==> src/rtl/cache_types_pkg.sv <==
// rtl/cache_types_pkg.sv - shared cacheline geometry, line type and adaptor state encoding
package cache_types_pkg;

  // Default cacheline geometry: four 64-bit memory beats make one 256-bit line.
  localparam int LINE_W  = 256;
  localparam int BURST_W = 64;
  localparam int BEATS   = LINE_W / BURST_W;

  // Byte-offset bits of a line address; these are zeroed on the memory side.
  localparam int LINE_OFFSET_W = $clog2(LINE_W / 8);

  typedef logic [LINE_W-1:0] rv_line_t;

  typedef enum logic [1:0] {
    ST_IDLE     = 2'd0,
    ST_RD_BURST = 2'd1,
    ST_WR_BURST = 2'd2,
    ST_DONE     = 2'd3
  } adaptor_state_t;

endpackage

==> src/rtl/cacheline_adaptor.sv <==
// rtl/cacheline_adaptor.sv - converts whole-line fill/writeback requests into 4-beat memory bursts
module cacheline_adaptor #(
  parameter int LINE_W  = cache_types_pkg::LINE_W,
  parameter int BURST_W = cache_types_pkg::BURST_W
) (
  input  logic               clk,
  input  logic               rst,
  input  logic [LINE_W-1:0]  line_i,
  output logic [LINE_W-1:0]  line_o,
  input  logic [31:0]        address_i,
  input  logic               read_i,
  input  logic               write_i,
  output logic               resp_o,
  input  logic [BURST_W-1:0] burst_i,
  output logic [BURST_W-1:0] burst_o,
  output logic [31:0]        address_o,
  output logic               read_o,
  output logic               write_o,
  input  logic               resp_i
);

  import cache_types_pkg::*;

  localparam int NBEATS = LINE_W / BURST_W;
  localparam int CNT_W  = $clog2(NBEATS);
  localparam int OFF_W  = $clog2(LINE_W / 8);
  localparam logic [CNT_W-1:0] LAST_BEAT = CNT_W'(NBEATS - 1);

  // Lines are held beat-addressable so the counter indexes a beat directly.
  typedef logic [NBEATS-1:0][BURST_W-1:0] beat_line_t;

  adaptor_state_t   state_q,   state_d;
  logic [CNT_W-1:0] beat_q,    beat_d;
  logic [31:0]      addr_q,    addr_d;
  beat_line_t       wline_q,   wline_d;
  beat_line_t       fill_q,    fill_d;
  logic             read_o_q,  read_o_d;
  logic             write_o_q, write_o_d;
  logic             resp_o_q,  resp_o_d;
  logic [BURST_W-1:0] burst_o_q, burst_o_d;

  // The low address bits only select bytes within the line and never reach memory.
  logic unused_addr_bits;
  assign unused_addr_bits = ^address_i[OFF_W-1:0];

  // Next-state, beat bookkeeping and next values of every registered output.
  always_comb begin
    state_d   = state_q;
    beat_d    = beat_q;
    addr_d    = addr_q;
    wline_d   = wline_q;
    fill_d    = fill_q;
    read_o_d  = 1'b0;
    write_o_d = 1'b0;
    resp_o_d  = 1'b0;

    case (state_q)
      ST_IDLE: begin
        // A writeback wins over a simultaneous fill so the victim leaves first.
        if (write_i) begin
          addr_d    = {address_i[31:OFF_W], {OFF_W{1'b0}}};
          wline_d   = line_i;
          beat_d    = '0;
          state_d   = ST_WR_BURST;
          write_o_d = 1'b1;
        end else if (read_i) begin
          addr_d   = {address_i[31:OFF_W], {OFF_W{1'b0}}};
          beat_d   = '0;
          state_d  = ST_RD_BURST;
          read_o_d = 1'b1;
        end
      end

      ST_RD_BURST: begin
        read_o_d = 1'b1;
        if (resp_i) begin
          fill_d[beat_q] = burst_i;
          if (beat_q == LAST_BEAT) begin
            beat_d   = '0;
            state_d  = ST_DONE;
            read_o_d = 1'b0;
            resp_o_d = 1'b1;
          end else begin
            beat_d = beat_q + 1'b1;
          end
        end
      end

      ST_WR_BURST: begin
        write_o_d = 1'b1;
        if (resp_i) begin
          if (beat_q == LAST_BEAT) begin
            beat_d    = '0;
            state_d   = ST_DONE;
            write_o_d = 1'b0;
            resp_o_d  = 1'b1;
          end else begin
            beat_d = beat_q + 1'b1;
          end
        end
      end

      ST_DONE: begin
        // One-cycle completion; any still-high request is picked up fresh in IDLE.
        state_d = ST_IDLE;
      end

      default: begin
        state_d = ST_IDLE;
      end
    endcase

    // The write beat is registered from the next beat index so it lines up with write_o.
    burst_o_d = (state_d == ST_WR_BURST) ? wline_d[beat_d] : '0;
  end

  // All adaptor state and outputs; synchronous reset aborts any burst in flight.
  always_ff @(posedge clk) begin
    if (rst) begin
      state_q   <= ST_IDLE;
      beat_q    <= '0;
      addr_q    <= '0;
      wline_q   <= '0;
      fill_q    <= '0;
      read_o_q  <= 1'b0;
      write_o_q <= 1'b0;
      resp_o_q  <= 1'b0;
      burst_o_q <= '0;
    end else begin
      state_q   <= state_d;
      beat_q    <= beat_d;
      addr_q    <= addr_d;
      wline_q   <= wline_d;
      fill_q    <= fill_d;
      read_o_q  <= read_o_d;
      write_o_q <= write_o_d;
      resp_o_q  <= resp_o_d;
      burst_o_q <= burst_o_d;
    end
  end

  assign line_o    = fill_q;
  assign address_o = addr_q;
  assign read_o    = read_o_q;
  assign write_o   = write_o_q;
  assign resp_o    = resp_o_q;
  assign burst_o   = burst_o_q;

endmodule

==> config.mk <==
export PLATFORM = ihp-sg13g2
export DESIGN_NAME = cacheline_adaptor
export DESIGN_NICKNAME = d
export VERILOG_FILES = /design/src/rtl/cache_types_pkg.sv /design/src/rtl/cacheline_adaptor.sv
export SDC_FILE = /design/constraint.sdc
export NUM_CORES = 1
export LEC_CHECK = 0
export BUFFER_PORTS_ARGS = -buffer_cell sg13g2_buf_2
export CAP_MARGIN = 20
export CORE_MARGIN = 17
export CORE_UTILIZATION = 28
export DETAILED_ROUTE_END_ITERATION = 6
export REMOVE_ABC_BUFFERS = 1
export SLEW_MARGIN = 30
export SYNTH_ARGS = -nofsm -noshare
export SYNTH_HDL_FRONTEND = slang
export SYNTH_SLANG_ARGS = --single-unit
export TNS_END_PERCENT = 1
==> constraint.sdc <==
create_clock -name clk -period 1.4 [get_ports clk]
set_input_delay 0.07 -clock clk [delete_from_list [all_inputs] [get_ports clk]]
set_output_delay 0.07 -clock clk [all_outputs]
set_load 0.1 [all_outputs]
# --- Word-level counts from Yosys, hierarchy flattened ---
# Index checks and enable logic that the tools add are counted.
classes:
  addsub: 1
  n_lt_le_gt_ge: 3
  eq_ne: 5
  muxes: 27
  bitwise_logic: 3
  reduce_logical: 8
op_table:
  columns: ["op", "count"]
  rows:
  - ["$mux W256", 2]
  - ["$bwmux W256", 1]
  - ["$bmux W64 S2", 1]
  - ["$demux W64 S2", 1]
  - ["$mux W64", 2]
  - ["$mux W32", 2]
  - ["$mux W2", 8]
  - ["$eq A2 B2 Y1 const B", 4]
  - ["$lt A2 B3 Y1 const B", 2]
  - ["$mux W1", 6]
  - ["$pmux W2 S3", 1]
  - ["$pmux W1 S2", 2]
  - ["$pmux W2 S2", 1]
  - ["$reduce_and A2 Y1", 2]
  - ["$reduce_or A2 Y1", 2]
  - ["$not A1 Y1", 3]
  - ["$reduce_or A3 Y1", 1]
  - ["$add A2 B1 Y2 const B", 1]
  - ["$eq A2 B1 Y1 const B", 1]
  - ["$ge A2 B1 Y1 const B", 1]
  - ["$logic_not A2 Y1", 1]
  - ["$reduce_bool A2 Y1", 1]
  - ["$logic_and A1 B1 Y1", 1]
word_totals:
  reg_bits: 615
  input_bits: 357
  output_inout_bits: 355
  wordCells: 62

# --- Depth between registers and ports, before layout ---
# Gate-level depths: netlist of the first run.
logic_depth:
  depth_word: 7
  depth_mapped: 10

# --- Least setup slack after synthesis of the first run ---
# OpenSTA, ideal clock, no wires.
synth_path:
  path_kind: "reg-to-reg"
  start: "reg beat_q[0]"
  end: "reg burst_o_q[62] (netlist: burst_o[62])"
  setup_ns: 0.125
  arrival_time_ns: 1.110
  t_required_ns: 1.275
  slack_ns: 0.165
  path_stages_with_launch: 11
  path_buffers: 4
  synth_period_minus_slack_ns: 1.235
  cell_sequence: "dfrbpq_1 > buf_8 > nand2_2 > a221oi_1 > or3_1 > buf_8 > buf_16 > buf_16 > mux2_1 > nand2_2 > nand3_1"
synth_between:
  elab_chain_cells: 7
synth_lines:
  columns: ["item", "line", "rtl"]
  rows:
  - ["start: declaration", "cacheline_adaptor.sv:33", "logic [CNT_W-1:0] beat_q, beat_d;"]
  - ["start signal: assignment", "cacheline_adaptor.sv:131", "beat_q <= beat_d;"]
  - ["parallel branches: the longest is 7 deep, another holds $add A2 B1 Y2", null, null]
  - ["end signal: assignment", "cacheline_adaptor.sv:138", "burst_o_q <= burst_o_d;"]
  - ["end: declaration", "cacheline_adaptor.sv:40", "logic [BURST_W-1:0] burst_o_q, burst_o_d;"]
# Parallel ways; which one is timed is not known. The select of a mux whose other input is x is not followed.
# A chain may end at the register's enable or synchronous reset.

# --- Final worst setup path of the first run ---
layout_path:
  start: "reg state_q[1]"
  end: "reg burst_o_q[38] (netlist: burst_o[38])"
layout_between:
  elab_chain_cells: 6
layout_lines:
  columns: ["item", "line", "rtl"]
  rows:
  - ["start: declaration", "cacheline_adaptor.sv:32", "adaptor_state_t state_q, state_d;"]
  - ["start signal: assignment", "cacheline_adaptor.sv:130", "state_q <= state_d;"]
  - ["$eq A2 B2 Y1 (tied with other cells)", "cacheline_adaptor.sv:57", "case (state_q)"]
  - ["$reduce_or A2 Y1 (no source line) (tied with other cells)", null, null]
  - ["$pmux W2 S3", "cacheline_adaptor.sv:57", null]
  - ["$eq A2 B2 Y1", "cacheline_adaptor.sv:114", "burst_o_d = (state_d == ST_WR_BURST) ? wline_d[beat_d] : '0;"]
  - ["$not A1 Y1 (no source line)", null, null]
  - ["$reduce_or A2 Y1 (no source line)", null, null]
# Parallel ways exist; a longest one is shown, timed or not. The select of a mux whose other input is x is not followed.

==> out/summary.txt, run 1 <==
DP Wirelength: 115,200 um
status: complete, but fails checks
initial antenna violation count: 0
Slew Viols, Final: 0
WL/cell: 30.78 um
crit path kind: reg2reg
antenna viol nets, final: 0
diode count: 0
RD Place Congestion: 0.5207
Metal4 wire length: 8496 um
Mapped Area: 50,400 um^2
wire length on Metal2: 80,230 um
Tapcells: 0
buffers and inverters on the worst path: 4
port buffer count: 701
Cell Rows: 111
num ports: 712
Clock Sinks: 610
startpoint types: register
CTS tree: built
sw frac: 18.17%
Synth area leader: dfrbpq_1
P_leak: 7058 nW
crit end category: register
DRT Wirelength: 149,800 um
die footprint: 210,000 um^2
post-synthesis mux area share: 4.608%
Post-Syn Instances: 2,902
layout cell share with drive strength beyond 1: 21.76%
CP required: 1620 ps
Tot GR Track Use: 8.921%
Synth Warn #: 1
Hold Vio Cnt, Final: 0
Initial DRC Count: 1,787
violated checks: max-fanout violations
WL Metal3: 61,030 um
fin nets: 5,220
synth unique cells: 29
CTS Buf Count: 94
max-cap violations: 0
pwr dens: 604.3 nW/um^2
Sequential Power Share: 55.3%
Worst Hold Class: in2reg
CORE AREA: 177,800 um^2
unrepaired setup endpoints after global routing: true
Layout Utilization: 41.48%
max_slew headroom: 86.97%
Vias/cell: 5.449
area grow syn2layout: 46.35%
Psw: 8.098 mW
Synth area leaders: dfrbpq_1 (59%), nand2_1 (17%), a21oi_1 (9.7%)
Clk pwr share: 35.0%
total congestion overflow: 0
Crit-path slowest cell: dfrbpq_2
Root Buffer: buf_16
first drt pass iteration count: 5
first-pass GRT wire length: 214,400 um
Post-route DRC: 0
register area share after synthesis: 59.29%
pin count of the biggest net entering global routing: 17
vias in the first global route: 26,790
final setup fails: 0
Starting Density: 28.34%
post-synthesis simple-gate area fraction: 19.37%
max-fanout violation count: 1
most common cell after layout, fill and taps aside: nand2_1
Die H: 458.3 um
Compound-Gate Fraction of Synth Area: 10.97%
Die Width: 458.3 um
clock buffer depth: 3
Reg clk slew, reported paths: 30 ps
maximum VDD drop: 0.01414 V
CP cell instances: buf_4 > xnor2_1 > nor2_2 > xnor2_1 > nor2_2 > buf_8 > buf_8 > buf_2 > o21ai_1 > nand3_1
Setup WS pre-CTS: -223.8 ps
Worst Path Max Fanout: 8
skew final: 20.58 ps
delay-heaviest family, CP: buffers and inverters
Int Pwr: 36.47 mW
XOR/XNOR share of the synthesized area: 0.08640%
period utilization: 98.44%
Vias: 26,520
Skew-Pair Late Insertion Delay: 350 ps
f_max: 0.7256 GHz
Synth top area share: 59.29%
min cycle time layout: 1378 ps
post-synthesis register bit count: 610
commonest cells after routing, fill and taps aside: nand2_1 (1,185), buf_2 (795), tiehi (610)
final worst slack: 21.77 ps
CP max stage delay: 210 ps
Arr. time, crit path: 1600 ps
largest family of logic cells by synthesized area: simple AND/OR/NAND/NOR gates
H-tree depth: 4
Syn Area/Cell: 17.37 um^2
Comb pwr share: 9.7%
Tightest Pin Transition: 326.7 ps
cell usage after synthesis:
| master | instances |
|---|---|
| buf_4 | 14 |
| o21ai_1 | 67 |
| nand2_2 | 13 |
| mux2_1 | 128 |
| nand3b_1 | 1 |
| nor4_1 | 2 |
| a221oi_1 | 1 |
| nand2b_2 | 1 |
| nor2_1 | 8 |
| nor3_1 | 5 |
| nand2_1 | 1198 |
| or3_1 | 1 |
| and3_1 | 1 |
| nor2_2 | 3 |
| buf_8 | 21 |
| tiehi | 1 |
| nand2b_1 | 2 |
| or2_1 | 1 |
| a21oi_1 | 541 |
| inv_1 | 1 |
| xnor2_1 | 3 |
| buf_2 | 119 |
| and2_1 | 3 |
| nor2b_1 | 7 |
| dfrbpq_1 | 610 |
| nand3_1 | 66 |
| buf_1 | 71 |
| tielo | 1 |
| buf_16 | 12 |
state kept, by name (all words and copies together), names as in the netlist:
| signal | flops |
|---|---|
| line_o | 256 |
| wline_q | 256 |
| burst_o | 64 |
| address_o | 27 |
| beat_q | 2 |
| state_q | 2 |
| read_o | 1 |
| resp_o | 1 |
| write_o | 1 |
cells by family (layout without fill, tap and decap cells):
| group | count (synthesis) | after routing |
|---|---|---|
| AND/OR/NAND/NOR | 1312 | 1312 |
| flip-flops | 610 | 610 |
| AO/OA/AOI/OAI | 609 | 609 |
| buffers and inverters | 238 | 1589 |
| multiplexers | 128 | 128 |
| XOR/XNOR | 3 | 3 |
| other | 2 | 615 |
final cells by class:
cell class / instances / area (um^2)
Tie cell: 615 / 4463
Multi-Input combinational cell: 2052 / 17760
Clock buffer: 98 / 4445
Clock inverter: 1 / 5.443
Sequential cell: 610 / 29890
Timing Repair Buffer: 1489 / 17200
Inverter: 1 / 5.443
Fill cell: 10590 / 104100
power by group through the flow:
stage | registers [mW] | clock network, mW | logic (mW)
finish | 24.7 | 15.6 | 4.33
global route | 24.7 | 16.4 | 4.64
CTS | 24.7 | 15.7 | 4.17
detailed placement | 24.8 | 0 | 3.53
global placement | 24.8 | 0 | 3.50
floorplan | 25.4 | 0 | 1.54
path summary, 6_finish.rpt:
kind	endpoint	cells past startpoint	slack [ps]	from
min	wline_q[200]	3	150	rst
max reg2reg	burst_o[38]	10	20	state_q[1]
min reg2reg	wline_q[114]	2	300	wline_q[114]
max	burst_o[38]	10	20	state_q[1]
worst register-to-register path: cells and delay by family (launching register included):
family                    cells  stage delay, ps
buffers and inverters         4             440
AOI/OAI and AO/OA             1             120
DFF                           1             210
xor gates and xnor gates      2             240
and+or+nand+nor               3             240
per-stage QoR:
stage	hold WS (ps)	cells	power, mW	cell area, um^2	TNS, ps
after floorplan	122.7	3278	26.97	52010	-1157800
after global placement	241.0	4410	28.32	63050	-8159
after detailed placement	243.2	4414	28.37	63080	-10620
after CTS	35.20	4862	44.56	73320	0
after global routing	64.90	4866	45.73	73760	-3954
final	146.2	4866	44.58	73760	0
metal layers:
layer / vias to the layer above / global-route usage [%] / share of wire, %
Metal1: 13330 / - / -
Metal2: 12350 / 22.57 / 54
Metal3: 833 / 13.20 / 41
Metal4: 4 / 0.8777 / 5.7
Metal5: - / 0 / 0.015
repair_timing:
item / in CTS / in global routing
setup buffers: 2 / 2
gates resized for setup: 23 / 68
endpoints found under the setup margin: 199 / 228
cloned: 0 / 0
hold endpoints to repair: 602 / 2
pin swaps: 2 / 20
hold buffers: 347 / 2
(Power assumes the default switching activity.)
==> run 2: changes to the inputs <==
ABC_AREA = 1   (was default)
==> out/summary.txt, run 2 <==
post-synthesis register bit count: 610 (unchanged)
Root Buffer: buf_16 (unchanged)
Initial DRC Count: 1,905 (was 1,787)
Layout Utilization: 41.33% (was 41.48%)
pwr dens: 634.4 nW/um^2 (was 604.3 nW/um^2)
Worst Hold Class: in2reg (unchanged)
DP Wirelength: 119,800 um (was 115,200 um)
Vias/cell: 5.369 (was 5.449)
antenna viol nets, final: 0 (unchanged)
maximum VDD drop: 0.02033 V (was 0.01414 V)
Tapcells: 0 (unchanged)
clock buffer depth: 3 (unchanged)
fin nets: 5,543 (was 5,220)
worst hold start: line_i[69] (was rst)
max-fanout violation count: 1 (unchanged)
CTS Buf Count: 94 (unchanged)
unrepaired setup endpoints after global routing: true (unchanged)
Skew-Pair Late Insertion Delay: 350 ps (about the same)
violated checks: max-fanout violations (unchanged)
period utilization: 98.81% (was 98.44%)
area grow syn2layout: 45.51% (was 46.35%)
Synth Warn #: 1 (unchanged)
Tightest Pin Transition: 260.9 ps (was 326.7 ps)
DRT Wirelength: 151,900 um (was 149,800 um)
RD Place Congestion: 0.5410 (was 0.5207)
Worst R2R Start: state_q[0] (was state_q[1])
Clock Sinks: 610 (unchanged)
initial antenna violation count: 0 (unchanged)
die footprint: 214,200 um^2 (was 210,000 um^2)
Die Width: 462.8 um (was 458.3 um)
cell seen most often among critical-path stages: nand3_1
pin count of the biggest net entering global routing: 17 (unchanged)
Die H: 462.8 um (was 458.3 um)
Crit-path slowest cell: dfrbpq_2 (unchanged)
Slew Viols, Final: 0 (unchanged)
Synth area leaders: dfrbpq_1 (58%), o21ai_1 (7.3%), a21oi_1 (6.2%) (was dfrbpq_1 (59%), nand2_1 (17%), a21oi_1 (9.7%))
port buffer count: 701 (unchanged)
final setup fails: 0 (unchanged)
Starting Density: 28.41% (was 28.34%)
diode count: 0 (unchanged)
CP max stage delay: 190 ps (was 210 ps)
first drt pass iteration count: 5 (unchanged)
Mapped Area: 51,490 um^2 (was 50,400 um^2)
Fillers: 10,980 (was 10,590)
first-pass GRT wire length: 216,900 um (was 214,400 um)
slack of the worst reg-to-reg path: 20 ps (about the same)
crit path kind: reg2reg (unchanged)
P_leak: 7193 nW (was 7058 nW)
Cell Rows: 112 (was 111)
final worst slack: 16.66 ps (was 21.77 ps)
register area share after synthesis: 58.04% (was 59.29%)
synth unique cells: 25 (was 29)
Post-Syn Instances: 3,179 (was 2,902)
CP cell instances: nor2_2 > buf_2 > buf_2 > buf_1 > nand3_1 > nand2_1 > nand3_1 > nand3_1 > a21oi_1 (was buf_4 > xnor2_1 > nor2_2 > xnor2_1 > nor2_2 > buf_8 > buf_8 > buf_2 > o21ai_1 > nand3_1)
area occupied by multi-input gates: 16,840 um^2 (was 17,760 um^2)
Vias: 27,860 (was 26,520)
WL/cell: 29.26 um (was 30.78 um)
layout cell share with drive strength beyond 1: 21.01% (was 21.76%)
most frequent cell after synthesis: dfrbpq_1 (was nand2_1)
crit end category: register (unchanged)
max_slew headroom: 89.60% (was 86.97%)
max-cap violations: 0 (unchanged)
startpoint types: register (unchanged)
Hold Vio Cnt, Final: 0 (unchanged)
CORE AREA: 181,300 um^2 (was 177,800 um^2)
H-tree depth: 4 (unchanged)
Synth Flop Type: dfrbpq_1 (unchanged)
status: complete, but fails checks (unchanged)
top cells by count, synth: dfrbpq_1 (610), o21ai_1 (412), inv_1 (353), a21oi_1 (352), nand3_1 (321) (was nand2_1 (1,198), dfrbpq_1 (610), a21oi_1 (541), mux2_1 (128), buf_2 (119))
min cycle time layout: 1383 ps (was 1378 ps)
dpl cell area: 65,060 um^2 (was 63,080 um^2)
Arr. time, crit path: 1610 ps (was 1600 ps)
Setup WS pre-CTS: -216.5 ps (was -223.8 ps)
Tot GR Track Use: 8.859% (was 8.921%)
Syn Area/Cell: 16.20 um^2 (was 17.37 um^2)
post-route design area: 74,920 um^2 (was 73,760 um^2)
Synth area leader: dfrbpq_1 (unchanged)
Synth top area share: 58.04% (was 59.29%)
total congestion overflow: 0 (unchanged)
vias in the first global route: 27,320 (was 26,790)
CP required: 1620 ps (about the same)
most common cell after layout, fill and taps aside: buf_2 (was nand2_1)
Critical path origin: state_q[0] (was state_q[1])
Worst Path Max Fanout: 8 (unchanged)
commonest cells after routing, fill and taps aside: buf_2 (820), tiehi (610), dfrbpq_1 (608) (was nand2_1 (1,185), buf_2 (795), tiehi (610))
FF/Latch Area: 29,890 um^2 (about the same)
Post-route DRC: 0 (unchanged)
Reg clk slew, reported paths: 30 ps (about the same)
skew final: 12.50 ps (was 20.58 ps)
f_max: 0.7229 GHz (was 0.7256 GHz)
CTS tree: built (unchanged)
num ports: 712 (unchanged)
[run 2: cell count changes after synthesis, moves of 128 or more]
cell / previous run / this run
inv_1: 1 / 353
mux2_1: 128 / 0
nand2b_1: 2 / 320
o21ai_1: 67 / 412
a21oi_1: 541 / 352
nand2_1: 1198 / 266
nand3_1: 66 / 321
nor2_1: 8 / 264
[run 2: kinds of logic (layout without fill, tap and decap cells)]
logic type,count (synthesis),after routing,synth area share (%)
xor+xnor,2,2,0.05638
compound gates,764,764,13.46
flops,610,610,58.04
simple gates,1181,1181,18.99
other cells,2,615,0.02819
buf+inv,620,2017,9.426
[run 2: cell type report]
class                           count  area share (%)
Sequential cell                   610           39.89
Clock buffer                       98           5.933
Clock inverter                      1        0.007265
Multi-Input combinational cell   1947           22.47
Timing Repair Buffer             1563           23.15
Inverter                          355           2.589
Tie cell                          615           5.957
[run 2: report_power, final]
group | internal [mW] | switching [mW]
combinational | 2.64 | 4.15
clock | 10.2 | 5.37
sequential | 25.0 | 0.229
[run 2: path summary, 6_finish.rpt]
path / to / cells past startpoint
setup / recovery: burst_o[17] / 9
hold / removal: wline_q[69] / 5
setup reg to reg: burst_o[17] / 9
hold reg to reg: line_o[215] / 2
[run 2: timing repair]
action                                 in CTS  in global routing
gates resized for setup                     8                 87
gates cloned                                0                  0
setup buffers                               0                 14
setup endpoints to repair                  64                222
pin swaps                                   1                 23
endpoints found under the hold margin     469                 10
hold buffers                              285                  9
[run 2: worst max-delay path: cells and delay by family, from the launching register on]
family | cells | cell delay, ps
AO/OA/AOI/OAI | 1 | 60
buffers and inverters | 3 | 500
flip-flops | 1 | 190
AND/OR/NAND/NOR | 5 | 490
[run 2: metrics by stage]
| stage | TNS [ps] | total power, mW | std cells | hold slack [ps] |
|---|---|---|---|---|
| 2_1_floorplan | -2373530 | 29.72 | 3527 | 122.7 |
| 3_3_place_gp | -1378 | 31.34 | 4782 | 274.4 |
| 3_5_place_dp | -4870 | 31.41 | 4783 | 277.0 |
| 4_1_cts | 0 | 47.49 | 5167 | 2.809 |
| 5_1_grt | -11120 | 48.97 | 5189 | 4.013 |
| 6_report | 0 | 47.53 | 5189 | 76.61 |
[run 2: routing by layer]
metal	up-vias	wire length (um)	global-route usage, %
Metal5	-	0	0
Metal4	0	7629	0.4143
Metal3	864	59770	12.74
Metal2	12880	84450	23.35
Metal1	14120	-	-
